**src/rtl/trap_seq.sv**
```systemverilog
// Trap sequencer: detects ecall/ebreak/mret/timer interrupt at ID, writes mepc/mcause/mstatus, then redirects.
// Optional TRAP_EBREAK_HALT_EN: ebreak parks the FSM in HALT and raises halt_o until reset.
module trap_seq #(
  parameter int XLEN        = 64,
  parameter int TIMER_CAUSE = 7
) (
  input  logic            clk,
  input  logic            rst,
  input  logic [31:0]     inst_i,
  input  logic [XLEN-1:0] inst_addr_i,
  input  logic            inst_valid_i,
  input  logic [XLEN-1:0] mtvec_i,
  input  logic [XLEN-1:0] mepc_i,
  input  logic [XLEN-1:0] mstatus_i,
  input  logic [XLEN-1:0] mie_i,
  input  logic            timer_irq_i,
  output logic            stall_o,
  output logic            busy_o,
  output logic            csr_wen_o,
  output logic [11:0]     csr_waddr_o,
  output logic [XLEN-1:0] csr_wdata_o,
  output logic            intr_jump_en_o,
  output logic [XLEN-1:0] intr_jump_addr_o,
  output logic            halt_o
);

  localparam logic [31:0]     INST_ECALL  = 32'h0000_0073;
  localparam logic [31:0]     INST_EBREAK = 32'h0010_0073;
  localparam logic [31:0]     INST_MRET   = 32'h3020_0073;
  localparam logic [11:0]     CSR_MSTATUS = 12'h300;
  localparam logic [11:0]     CSR_MEPC    = 12'h341;
  localparam logic [11:0]     CSR_MCAUSE  = 12'h342;
  localparam logic [XLEN-1:0] IRQ_CAUSE   = {1'b1, {(XLEN-1){1'b0}}} | XLEN'(TIMER_CAUSE);
  localparam logic [XLEN-1:0] VEC_OFFSET  = {IRQ_CAUSE[XLEN-3:0], 2'b00};

  typedef enum logic [2:0] {IDLE, W_MEPC, W_CAUSE, W_STAT, JUMP, HALT} state_t;

  state_t          state_q, state_d;
  logic [XLEN-1:0] cause_q, cause_d;
  logic [XLEN-1:0] mstatus_q, mstatus_d;
  logic [XLEN-1:0] target_q, target_d;
  logic            busy_q;
  logic            csr_wen_q, csr_wen_d;
  logic [11:0]     csr_waddr_q, csr_waddr_d;
  logic [XLEN-1:0] csr_wdata_q, csr_wdata_d;
  logic            jump_en_q, jump_en_d;
  logic [XLEN-1:0] jump_addr_q, jump_addr_d;

  logic            idle, irq;
  logic            take_irq, take_ecall, take_ebreak, take_mret, take_halt, take_entry;
  logic [XLEN-1:0] mtvec_base, entry_target, entry_mstatus, mret_mstatus;
  logic            unused_mie;

  assign unused_mie = ^{mie_i[XLEN-1:8], mie_i[6:0]};

  assign idle        = (state_q == IDLE);
  assign irq         = timer_irq_i & mstatus_i[3] & mie_i[7];
  assign take_irq    = idle & inst_valid_i & irq;
  assign take_ecall  = idle & inst_valid_i & ~irq & (inst_i == INST_ECALL);
  assign take_mret   = idle & inst_valid_i & ~irq & (inst_i == INST_MRET);
`ifdef TRAP_EBREAK_HALT_EN
  assign take_ebreak = 1'b0;
  assign take_halt   = idle & inst_valid_i & ~irq & (inst_i == INST_EBREAK);
  assign halt_o      = (state_q == HALT);
`else
  assign take_ebreak = idle & inst_valid_i & ~irq & (inst_i == INST_EBREAK);
  assign take_halt   = 1'b0;
  assign halt_o      = 1'b0;
`endif
  assign take_entry  = take_irq | take_ecall | take_ebreak;

  assign stall_o = ~idle | take_entry | take_mret | take_halt;

  // Vectored mode only offsets asynchronous interrupts; exceptions always land on the base.
  assign mtvec_base   = {mtvec_i[XLEN-1:2], 2'b00};
  assign entry_target = ((mtvec_i[1:0] == 2'b01) && take_irq) ? mtvec_base + VEC_OFFSET : mtvec_base;

  always_comb begin
    entry_mstatus        = mstatus_i;
    entry_mstatus[7]     = mstatus_i[3];
    entry_mstatus[3]     = 1'b0;
    entry_mstatus[12:11] = 2'b11;
    mret_mstatus         = mstatus_i;
    mret_mstatus[3]      = mstatus_i[7];
    mret_mstatus[7]      = 1'b1;
    mret_mstatus[12:11]  = 2'b00;
  end

  // Outputs are computed for the state being entered, so they appear with that state.
  always_comb begin
    state_d     = state_q;
    cause_d     = cause_q;
    mstatus_d   = mstatus_q;
    target_d    = target_q;
    csr_wen_d   = 1'b0;
    csr_waddr_d = '0;
    csr_wdata_d = '0;
    jump_en_d   = 1'b0;
    jump_addr_d = '0;
    case (state_q)
      IDLE: begin
        if (take_halt) begin
          state_d = HALT;
        end else if (take_entry) begin
          state_d     = W_MEPC;
          cause_d     = take_irq ? IRQ_CAUSE : (take_ecall ? XLEN'(11) : XLEN'(3));
          mstatus_d   = entry_mstatus;
          target_d    = entry_target;
          csr_wen_d   = 1'b1;
          csr_waddr_d = CSR_MEPC;
          csr_wdata_d = inst_addr_i;
        end else if (take_mret) begin
          state_d     = W_STAT;
          target_d    = mepc_i;
          csr_wen_d   = 1'b1;
          csr_waddr_d = CSR_MSTATUS;
          csr_wdata_d = mret_mstatus;
        end
      end
      W_MEPC: begin
        state_d     = W_CAUSE;
        csr_wen_d   = 1'b1;
        csr_waddr_d = CSR_MCAUSE;
        csr_wdata_d = cause_q;
      end
      W_CAUSE: begin
        state_d     = W_STAT;
        csr_wen_d   = 1'b1;
        csr_waddr_d = CSR_MSTATUS;
        csr_wdata_d = mstatus_q;
      end
      W_STAT: begin
        state_d     = JUMP;
        jump_en_d   = 1'b1;
        jump_addr_d = target_q;
      end
      JUMP:    state_d = IDLE;
      HALT:    state_d = HALT;
      default: state_d = IDLE;
    endcase
  end

  always_ff @(posedge clk) begin
    if (!rst) begin
      state_q     <= IDLE;
      cause_q     <= '0;
      mstatus_q   <= '0;
      target_q    <= '0;
      busy_q      <= 1'b0;
      csr_wen_q   <= 1'b0;
      csr_waddr_q <= '0;
      csr_wdata_q <= '0;
      jump_en_q   <= 1'b0;
      jump_addr_q <= '0;
    end else begin
      state_q     <= state_d;
      cause_q     <= cause_d;
      mstatus_q   <= mstatus_d;
      target_q    <= target_d;
      busy_q      <= (state_d != IDLE);
      csr_wen_q   <= csr_wen_d;
      csr_waddr_q <= csr_waddr_d;
      csr_wdata_q <= csr_wdata_d;
      jump_en_q   <= jump_en_d;
      jump_addr_q <= jump_addr_d;
    end
  end

  assign busy_o           = busy_q;
  assign csr_wen_o        = csr_wen_q;
  assign csr_waddr_o      = csr_waddr_q;
  assign csr_wdata_o      = csr_wdata_q;
  assign intr_jump_en_o   = jump_en_q;
  assign intr_jump_addr_o = jump_addr_q;

endmodule

```
**config.mk**
```make
export PLATFORM = asap7
export DESIGN_NAME = trap_seq
export DESIGN_NICKNAME = d
export VERILOG_FILES = /design/src/rtl/trap_seq.sv
export SDC_FILE = /design/constraint.sdc
export NUM_CORES = 1
export LEC_CHECK = 0
export ABC_AREA = 1
export BUFFER_PORTS_ARGS = -buffer_cell BUFx2_ASAP7_75t_R
export CAP_MARGIN = 40
export CORE_AREA = 1 1 21.5 37
export CORNER = TC
export DETAILED_ROUTE_END_ITERATION = 8
export DIE_AREA = 0 0 22.5 38
export SLEW_MARGIN = 20
export SYNTH_ARGS = -nofsm -noshare
export SYNTH_HDL_FRONTEND = slang
export SYNTH_SLANG_ARGS = --single-unit
```
**constraint.sdc**
```tcl
# times in ps, capacitances in fF
create_clock -name clk -period 350 [get_ports clk]
set_clock_uncertainty 15 [all_clocks]
set_input_delay 17.5 -clock clk [delete_from_list [all_inputs] [get_ports clk]]
set_output_delay 17.5 -clock clk [all_outputs]
set_load 3 [all_outputs]
```
==> results of run 1 <==
[registers in the layout (all words and copies together), names as in the netlist]
name	count
busy_o	1
cause_q	2
csr_waddr_o	4
csr_wdata_o	64
intr_jump_addr_o	64
intr_jump_en_o	1
mstatus_q	62
state_q	3
target_q	64
[power by group through the flow]
stage	clock, W	combinational, W	sequential [W]
after floorplan	0	0.000141	0.000960
after global placement	0	0.000241	0.000961
after detailed placement	0	0.000242	0.000961
after CTS	0.000685	0.000329	0.000930
after global routing	0.000711	0.000449	0.000927
final	0.000676	0.000432	0.000929
[worst max-delay path by stage]
stage / from / to / slack, ps / cells after the start
after detailed placement: state_q[1]$_SDFF_PN0_ / target_q[35]$_SDFFE_PN0P_ / 2 / 9
after global routing: state_q[2]$_SDFF_PN0_ / stall_o / -36 / 9
after CTS: state_q[0]$_SDFF_PN0_ / stall_o / -26 / 9
final: state_q[2]$_SDFF_PN0_ / stall_o / -20 / 9
after floorplan: state_q[1]$_SDFF_PN0_ / target_q[7]$_SDFFE_PN0P_ / 12 / 9
after global placement: state_q[1]$_SDFF_PN0_ / target_q[35]$_SDFFE_PN0P_ / 6 / 9
[layer usage]
layer | up-vias | GRT usage, %
M7 | - | 0
M6 | 0 | 0
M5 | 2 | 3.25
M4 | 217 | 2.73
M3 | 1432 | 21.0
M2 | 11300 | 17.7
M1 | 8628 | -
[worst max-delay path, cell delays in order (launching register included)]
cell and delay (ps):
DFFHQNx1 63, NAND2x2 25, NOR3x2 20, AND3x1 24, NAND2x1 19, NOR2x2 17, INVx2 13, NAND2x2 10
OR3x1 32, BUFx3 23
[cell usage after synthesis, types with 19 or more instances]
cell | instances | share of area, %
DFFHQNx1 | 265 | 35
AND3x1 | 55 | 2.2
AOI21x1 | 203 | 11
BUFx2 | 76 | 2.5
AO21x1 | 61 | 2.5
INVx1 | 328 | 6.6
OAI21x1 | 34 | 1.8
OAI22x1 | 19 | 1.3
OA21x2 | 106 | 5.0
NAND2x1 | 210 | 8.4
OR3x1 | 24 | 0.96
AOI22x1 | 40 | 2.7
AND2x2 | 150 | 6.0
NAND3x1 | 24 | 1.8
NOR2x1 | 168 | 6.8
[through the flow]
stage	power (W)	worst slack [ps]	instances	TNS, ps
final	0.00204	-19.6	3537	-737
after global routing	0.00209	-36.1	3537	-2371
after CTS	0.00194	-26.0	3054	-26.0
after detailed placement	0.00120	2.39	2512	0
after global placement	0.00120	5.76	2512	0
after floorplan	0.00110	12.2	1859	0
[cells by family after synthesis]
| kind of cell | count (synthesis) |
|---|---|
| xor gates and xnor gates | 15 |
| other | 1 |
| buffers and inverters | 426 |
| AOI/OAI and AO/OA | 463 |
| and+or+nand+nor | 682 |
| DFF | 265 |
[final cells by class]
| class | count | area, sq um |
|---|---|---|
| Clock buffer | 19 | 5.29 |
| Clock inverter | 7 | 0.875 |
| Fill cell | 3216 | 391 |
| Inverter | 330 | 14.6 |
| Multi-Input combinational cell | 1160 | 120 |
| Sequential cell | 265 | 77.3 |
| Tap cell | 266 | 7.76 |
| Tie cell | 8 | 0.350 |
| Timing Repair Buffer | 1482 | 118 |
[what timing repair did]
| item | in CTS | in global routing |
|---|---|---|
| hold buffers | 511 | 425 |
| setup buffers | 5 | 42 |
| pin swaps | 3 | 52 |
| cloned | 0 | 20 |
| gates resized for setup | 6 | 138 |
| endpoints found under the setup margin | 2 | 128 |
| endpoints found under the hold margin | 193 | 168 |
==> summary.txt, run 1 <==
Global route
  • First-pass GRT wire length: 10000 microns
  • Largest net degree at the start of global routing: 51
  • Total grt overflow: 0
  • Global-route usage over all layers: 9.27%
  • Number of global-route vias before repair: 18.6k

Timing
  • Post-route clock period utilization: 106%
  • Min Clock Period, post-route: 370 ps
  • Final WS setup: -19.6 ps
  • Relative slew margins: 52.6%
  • Pins Over Slew Limit: 0
  • Hold_ws: 0.856 ps
  • RSZ-0062 raised after global routing: true
  • Setup violations, final: 119
  • Fmax: 2710 MHz
  • Worst slew pin tran: 152 ps
  • Hold violation total from the final report: 0

Route
  • DRT iter0 DRCs: 224
  • Total wire length: 7860 microns
  • DR WL M3: 4220 microns
  • Drt drc: 0
  • DR pass1 iterations: 5
  • Post-route ant nets: 0
  • WL M2: 2500 microns
  • M4 WL: 771 microns
  • WL/cell: 2.22 microns
  • DR vias/cell: 6.10
  • Via count: 21.6k

Cells and area
  • Final instance area: 344 sq um
  • Antenna cells: 0
  • Ratio of cells with drive above 1 in the final layout: 55.3%
  • Commonest non-fill, non-tap cell in the layout: BUFx2
  • Commonest non-fill, non-tap cells in the layout: BUFx2, INVx1, DFFHQNx1, NAND2x1, AOI21x1
  • Finished Core Util: 46.9%
  • Final nets: 3619
  • Area Overhead vs Synth: 58.2%

Worst setup path
  • Worst Path Required: 318 ps
  • FF-to-FF End: target_q[61]$_SDFFE_PN0P_
  • Worst setup SP type: flip-flop
  • CP Class: flip-flop to output port
  • Critical Path End Type: output port
  • Reg2reg path depth: 14
  • Crit-path max FO: 5
  • CP arrival: 337 ps
  • Worst R2R Start: state_q[2]$_SDFF_PN0_
  • R2R setup slack: -16 ps

Min path
  • Hold Path Class: input pin to flip-flop
  • Hold path start: mtvec_i[18]
  • Worst hold path endpoint: target_q[18]$_SDFFE_PN0P_
  • Worst Hold Depth: 6

Yosys
  • Flop and latch count out of synthesis: 265
  • Register area share after synthesis: 35.5%
  • Post-synthesis xor/xnor area fraction: 1.11%
  • Synthesized-area fraction occupied by adder cells: 0%
  • Synthesized area per cell: 0.118 sq um
  • Compound-Gate Fraction of Synth Area: 24.1%
  • Mapped Cells: 1852
  • Post-synthesis simple-gate area fraction: 29.2%
  • Synth warnings: 1
  • Most used flip-flop cell after synthesis: DFFHQNx1
  • Main combinational cell family by area after synthesis: simple AND/OR/NAND/NOR gates
  • Post-synth ARST share: 0%
  • Synth cell types: 29
  • Netlist Area Pre-Place: 218 sq um

CTS
  • CTS tree: built
  • Worst-path clk slew: 18 ps
  • Clock buffer depth: 3
  • Number of H-tree levels: 1
  • CTS root buffer: BUFx8
  • Clk Latency, worst-skew pair: 89 ps
  • Num CTS Buffers: 16
  • Clock sinks: 265

Die
  • Die Y: 38 microns
  • Horiz. Die Dim: 22.5 microns
  • Initial Utilization: 29.6%
  • Site Rows: 133
  • Ports: 501
  • Core ar.: 735 sq um
  • Die area: 855 sq um

Pwr
  • Leak: 354 nW
  • Pwr Density: 5910 nW/um^2
  • Clock power frac: 33.2%
  • Flop pwr share: 45.6%
  • Sw power: 0.000548 W
  • Pint: 0.00149 W
  • Comb pwr share: 21.2%
  • Sw Share: 26.9%
  • Worst IR Drop VDD: 4280 uV

Flow run
  • Max-Cap Viols: 0

Placement
  • IO buf count: 427
  • Hpwl dp: 5170 microns
  • Dpl cell area: 256 sq um
  • Routability cong.: 0.601

Run status
  • Failing checks: setup timing
  • Status: finished, violations left
Note: power is estimated with default switching activity, not from simulation.
==> run 2: changes to the inputs <==
--- a/config.mk
+++ b/config.mk
@@ -12,7 +12,7 @@
 export CORNER = TC
 export DETAILED_ROUTE_END_ITERATION = 8
 export DIE_AREA = 0 0 22.5 38
-export SLEW_MARGIN = 20
+export PLACE_DENSITY = 0.63
 export SYNTH_ARGS = -nofsm -noshare
 export SYNTH_HDL_FRONTEND = slang
 export SYNTH_SLANG_ARGS = --single-unit
==> run 2 against run 1 <==
The run ends with hold timing, setup timing unresolved. Global-route usage increased by 0.084 points. Fmax down 3.6%. Clock-buffer cell count down 2. Non-clock buffer count up 15. Via count is 3.0% higher. Sequential share of layout area down 0.10 points. Register-to-register slack lost 4 ps. Die area unchanged. Combinational power increased by 3%. Cell area increased by 0.45%.
==> summary.txt, run 2 (same netlist as run 1, synthesis figures left out) <==
Timing
  • Hold_ws: -2.33 ps (-3.18 ps)
  • Setup violations, final: 72 (-39%)
  • Final WS setup: -33.3 ps (-13.7 ps)
  • Fmax: 2610 MHz (-3.6%)
  • RSZ-0062 raised after global routing: true
  • Post-route clock period utilization: 110% (+3.9 points)
  • Worst slew pin tran: 144 ps (-7.59 ps)
  • Min Clock Period, post-route: 383 ps (+13.7 ps)
  • Relative slew margins: 55.0% (+2.4 points)
  • Total Neg Setup Slack: -545 ps (+192 ps)
  • Pins Over Slew Limit: 0 (unchanged)
  • Hold violation total from the final report: 1 (+1)

Route
  • Via count: 22.2k (+3.0%)
  • DR pass1 iterations: 5 (unchanged)
  • DRT iter0 DRCs: 313 (+40%)
  • DR vias/cell: 6.26 (+2.6%)
  • WL/cell: 2.28 microns (+2.8%)
  • M4 WL: 759 microns (-1.6%)
  • DR WL M3: 4420 microns (+4.7%)
  • Total wire length: 8110 microns (+3.2%)
  • WL M2: 2580 microns (+3.2%)
  • Drt drc: 0 (unchanged)
  • Post-route ant nets: 0 (unchanged)

CTS
  • CTS root buffer: BUFx8
  • Clk Latency, worst-skew pair: 89 ps (about the same)
  • Clock sinks: 265 (unchanged)
  • Num CTS Buffers: 15 (-1)
  • Worst-path clk slew: 19 ps (about the same)
  • Clock buffer depth: 3 (unchanged)
  • CTS tree: built
  • Number of H-tree levels: 1 (unchanged)

Pwr
  • Worst IR Drop VDD: 4430 uV (+3.3%)
  • Pwr Density: 5840 nW/um^2 (-1.3%)
  • Total power: 0.00202 W (-0.84%)
  • Leak: 351 nW (-0.96%)

Global route
  • Number of global-route vias before repair: 19.0k (+2.1%)
  • First-pass GRT wire length: 10200 microns (+1.4%)
  • Total grt overflow: 0 (unchanged)
  • Grt M2 use: 18.1% (+0.36 points)
  • Grt M3 use: 21.8% (+0.86 points)
  • Largest net degree at the start of global routing: 50 (-2.0%)
  • Most used routing layer: M3
  • Global-route usage over all layers: 9.35% (+0.084 points)
  • M4 GRT Util: 2.51% (-0.22 points)

Worst setup path
  • Critical Path End Type: output port
  • Top delay family on crit path: simple AND/OR/NAND/NOR gates
  • Most used cell, CP: NAND2x2
  • CP arrival: 351 ps (+14 ps)
  • Worst setup SP type: flip-flop
  • CP Buf/Inv Count: 3 (+1)
  • Crit-path max FO: 5 (unchanged)
  • CP cell instances: NAND2x2 > NOR3x2 > AND3x1 > NAND2x1 > NOR2x2 > BUFx6f > INVx4 > NAND2x2 > OR3x1 > BUFx3
  • Slowest CP cell: DFFHQNx1
  • CP Class: flip-flop to output port
  • Slowest stage delay, CP: 62 ps (about the same)
  • Worst Path Required: 318 ps (about the same)

Cells and area
  • Commonest non-fill, non-tap cell in the layout: BUFx2
  • Antenna cells: 0 (unchanged)
  • Final nets: 3633 (+0.39%)
  • Commonest non-fill, non-tap cells in the layout: BUFx2, INVx1, DFFHQNx1, NAND2x1, AOI21x1
  • Ratio of cells with drive above 1 in the final layout: 55.5% (+0.23 points)
  • Seq. cell area: 77.3 sq um (unchanged)
  • Area Overhead vs Synth: 58.9%
  • Fill cells: 3047 (-5.3%)
  • Multi-input logic area: 121 sq um (+0.82%)

Run status
  • Failing checks: hold timing, setup timing
  • Status: finished, violations left

Die
  • Die area: 855 sq um (unchanged)
  • Initial Utilization: 29.6% (unchanged)
  • Ports: 501 (unchanged)
  • Die Y: 38 microns (unchanged)
  • Site Rows: 133 (unchanged)
  • Horiz. Die Dim: 22.5 microns (unchanged)
  • Core ar.: 735 sq um (unchanged)

Min path
  • Hold Path Class: input pin to flip-flop

Placement
  • Hpwl dp: 5130 microns (-0.91%)
  • IO buf count: 427 (unchanged)
  • Routability cong.: 0.592 (-1.5%)

Flow run
  • Max-Cap Viols: 0 (unchanged)
## run 2: cell types whose count changed in the layout (fill, tap and decap cells not counted), sizes merged
cell,delta
BUF,+13
CKINVDC,+3
INV,-1
## run 2: worst min-delay path, delay by kind of cell
kind / cells / cell delay [ps]
AOI/OAI and AO/OA: 1 / 12
buffers and inverters: 3 / 58
and+or+nand+nor: 2 / 30
## run 2: final cells by class
class	instances	area share [%]
multi-input combinational	1160	34.9
timing repair buffer	1497	34.3
tie	8	0.101
tap	266	2.24
sequential	265	22.3
clock inverter	9	0.523
clock buffer	17	1.36
inverter	330	4.22
## run 2: layer usage
metal	share of wire, %	vias to the layer above
M7	0	-
M6	0	0
M5	4.3	0
M4	9.4	251
M3	54	1606
M2	32	11700
M1	-	8658
## run 2: where the power goes
part | switching, W | internal (W)
logic | 0.000201 | 0.000243
clock network | 0.000348 | 0.000300
registers | 0.00000767 | 0.000919
## run 2: worst paths after layout
kind	cells after the start	end	start	slack, ps
worst max-delay path	10	stall_o	state_q[2]$_SDFF_PN0_	-33
worst min-delay path	6	target_q[21]$_SDFFE_PN0P_	mtvec_i[21]	-2
worst max register to register	11	target_q[37]$_SDFFE_PN0P_	state_q[2]$_SDFF_PN0_	-20
worst min register to register	1	intr_jump_addr_o[3]$_SDFF_PN0_	target_q[3]$_SDFFE_PN0P_	34
## run 2: timing repair
action	4_1_cts	5_1_grt
gates resized for setup	11	118
pin swaps	6	26
hold buffers	511	457
endpoints found under the setup margin	10	147
cloned	0	21
endpoints found under the hold margin	195	173
setup buffers	8	24
## run 2: stage by stage
stage	area, sq um	setup WS, ps	utilization [%]	instances	hold slack (ps)
2_1_floorplan	218	12.2	-	1859	7.27
3_3_place_gp	256	-0.594	34.9	2513	25.5
3_5_place_dp	256	-1.14	34.9	2513	25.7
4_1_cts	301	-41.5	41.0	3058	-48.6
5_1_grt	346	-50.7	47.1	3552	-0.381
6_report	346	-33.3	47.1	3552	-2.33
==> run 3: changes to the inputs <==
--- a/config.mk
+++ b/config.mk
@@ -13,6 +13,7 @@
 export DETAILED_ROUTE_END_ITERATION = 8
 export DIE_AREA = 0 0 22.5 38
 export PLACE_DENSITY = 0.63
+export REMOVE_ABC_BUFFERS = 1
 export SYNTH_ARGS = -nofsm -noshare
 export SYNTH_HDL_FRONTEND = slang
 export SYNTH_SLANG_ARGS = --single-unit
==> run 3 against run 2 <==
Combinational power down 6.5%. Critical endpoint unchanged. Critical path type unchanged. Worst setup slack better by 16 ps. Largest cell class unchanged. The flow still finishes with violations (hold timing, setup timing). Final cell count down 1.6%. Clock-buffer cell count up 4. Global-route usage down 0.18 points. Sequential power about the same. Routed wire length down 4.5%. Critical path depth unchanged. Hold slack better by 0.80 ps. Non-clock buffer count down 58.
==> summary.txt, run 3 (same netlist as run 1, synthesis figures left out) <==
Die
  • Die area: 855 sq um (unchanged)
  • Site Rows: 133 (unchanged)
  • Die Y: 38 microns (unchanged)
  • Initial Utilization: 29.6% (unchanged)
  • Horiz. Die Dim: 22.5 microns (unchanged)
  • Ports: 501 (unchanged)
  • Core ar.: 735 sq um (unchanged)

Worst setup path
  • Worst setup SP type: flip-flop
  • Most used cell, CP: NAND2x2
  • CP arrival: 335 ps (-16 ps)
  • Slowest stage delay, CP: 63 ps (about the same)
  • CP Buf/Inv Count: 3 (unchanged)
  • Slowest CP cell: DFFHQNx1
  • Top delay family on crit path: simple AND/OR/NAND/NOR gates
  • Worst Path Required: 318 ps (about the same)
  • Cell depth of the worst setup path: 10 (unchanged)
  • CP cell instances: NAND2x2 > NOR3x2 > AND3x1 > NAND2x1 > NOR2x1 > BUFx6f > INVx4 > NAND2x2 > OR3x1 > BUFx3
  • Crit-path max FO: 2 (-3)
  • Reg2reg path depth: 11 (unchanged)
  • Critical Path End Type: output port
  • CP Class: flip-flop to output port

Cells and area
  • Antenna cells: 0 (unchanged)
  • Final nets: 3576 (-1.6%)
  • Commonest non-fill, non-tap cell in the layout: BUFx2
  • Commonest non-fill, non-tap cells in the layout: BUFx2, INVx1, DFFHQNx1, NAND2x1, AOI21x1
  • Ratio of cells with drive above 1 in the final layout: 54.8% (-0.72 points)
  • Area Overhead vs Synth: 55.3%

Route
  • Post-route ant nets: 0 (unchanged)
  • WL M2: 2520 microns (-2.5%)
  • Total wire length: 7740 microns (-4.5%)
  • Drt drc: 0 (unchanged)
  • Via count: 21.6k (-2.6%)
  • DR pass1 iterations: 4 (-1)
  • DR WL M3: 4170 microns (-5.5%)
  • DR vias/cell: 6.19 (-1.1%)
  • DRT iter0 DRCs: 203 (-35%)
  • WL/cell: 2.22 microns (-3.0%)
  • M4 WL: 810 microns (+6.7%)

CTS
  • Num CTS Buffers: 16 (+1)
  • CTS root buffer: BUFx8
  • Clk Latency, worst-skew pair: 87 ps (-2 ps)
  • Clock sinks: 265 (unchanged)
  • Clock buffer depth: 3 (unchanged)
  • Worst-path clk slew: 18 ps (about the same)
  • CTS tree: built
  • Number of H-tree levels: 1 (unchanged)

Timing
  • Hold_ws: -1.52 ps (+0.803 ps)
  • Final WS setup: -17.8 ps (+15.5 ps)
  • RSZ-0062 raised after global routing: true
  • Min Clock Period, post-route: 368 ps (-15.5 ps)
  • Pins Over Slew Limit: 0 (unchanged)
  • Post-route clock period utilization: 105% (-4.4 points)
  • Fmax: 2720 MHz (+4.2%)
  • Worst slew pin tran: 180 ps (+36.3 ps)
  • Setup violations, final: 14 (-81%)
  • Hold violation total from the final report: 2 (+1)
  • Relative slew margins: 43.6% (-11 points)
  • Total Neg Setup Slack: -65.3 ps (+479 ps)

Placement
  • IO buf count: 427 (unchanged)
  • Routability cong.: 0.583 (-1.5%)
  • Hpwl dp: 5180 microns (+0.99%)
  • Pre-CTS setup slack: -0.860 ps (+0.276 ps)

Pwr
  • Clock power frac: 34.3% (+2.2 points)
  • Leak: 340 nW (-3.1%)
  • Sw Share: 26.5% (-1.1 points)
  • Sw power: 0.000543 W (-2.5%)
  • Worst IR Drop VDD: 3700 uV (-16%)
  • Pint: 0.00150 W (+2.8%)
  • Flop pwr share: 45.4% (-0.5 points)
  • Comb pwr share: 20.3% (-1.7 points)
  • Pwr Density: 6060 nW/um^2 (+3.7%)

Global route
  • First-pass GRT wire length: 9980 microns (-1.8%)
  • Global-route usage over all layers: 9.17% (-0.18 points)
  • Total grt overflow: 0 (unchanged)
  • Largest net degree at the start of global routing: 51 (+2.0%)
  • Number of global-route vias before repair: 18.8k (-1.0%)

Flow run
  • Max-Cap Viols: 0 (unchanged)

Run status
  • Status: finished, violations left
  • Failing checks: hold timing, setup timing

Min path
  • Hold Path Class: input pin to flip-flop
  • Worst Hold Depth: 6 (unchanged)
## run 3: changes by cell type in the layout (fill, tap and decap cells not counted), moves of 3 or more
cell / change
AND2x2: +31
NOR2x2: +3
AND2x4: -31
BUFx12f: -13
CKINVDCx5p33: -3
BUFx2: -63
BUFx3: +26
NOR2x1: -3
## run 3: area by class of cell
class | instances | area (sq um)
Timing Repair Buffer | 1439 | 112
Fill cell | 3119 | 397
Multi-Input combinational cell | 1160 | 119
Tap cell | 266 | 7.76
Clock inverter | 6 | 1.28
Tie cell | 8 | 0.350
Inverter | 330 | 14.6
Clock buffer | 21 | 5.74
Sequential cell | 265 | 77.3
## run 3: path summary, 6_finish.rpt
kind	startpoint	endpoint	slack, ps
setup / recovery	state_q[0]$_SDFF_PN0_	stall_o	-18
hold / removal	mtvec_i[24]	target_q[24]$_SDFFE_PN0P_	-2
setup reg to reg	state_q[0]$_SDFF_PN0_	target_q[27]$_SDFFE_PN0P_	-11
hold reg to reg	target_q[5]$_SDFFE_PN0P_	intr_jump_addr_o[5]$_SDFF_PN0_	34
## run 3: layer usage
| layer | up-vias | part of all wire, % | GRT usage, % |
|---|---|---|---|
| M2 | 11300 | 32 | 18.0 |
| M1 | 8543 | - | - |
| M3 | 1582 | 54 | 21.3 |
| M4 | 194 | 10 | 2.50 |
| M6 | 0 | 0.013 | 0 |
| M5 | 2 | 3.1 | 2.19 |
| M7 | - | 0 | 0 |
## run 3: tightest hold or removal path, delay by kind of cell
kind / cells / cell delay (ps)
simple gates: 2 / 27
compound gates: 1 / 10
buf+inv: 3 / 58
## run 3: timing repair
action	in CTS	in global routing
gates resized for setup	13	75
hold buffers	515	413
setup buffers	7	10
hold endpoints to repair	199	161
pin swaps	7	19
cloned	0	8
setup endpoints to repair	15	113
## run 3: power by group through the flow
stage	clock network, W	registers [W]	logic [W]
6_report	0.000701	0.000929	0.000416
5_1_grt	0.000740	0.000927	0.000431
4_1_cts	0.000717	0.000929	0.000325
3_5_place_dp	0	0.000961	0.000244
3_3_place_gp	0	0.000961	0.000242
2_1_floorplan	0	0.000960	0.000138
## run 3: through the flow
stage	power [W]	util, %	area, sq um	hold WS, ps	std cells
after floorplan	0.00110	-	210	5.59	1763
after global placement	0.00120	35.0	257	25.8	2520
after detailed placement	0.00120	35.0	257	25.8	2520
after CTS	0.00197	41.3	303	-66.1	3069
after global routing	0.00210	46.0	338	-0.138	3495
final	0.00205	46.0	338	-1.52	3495
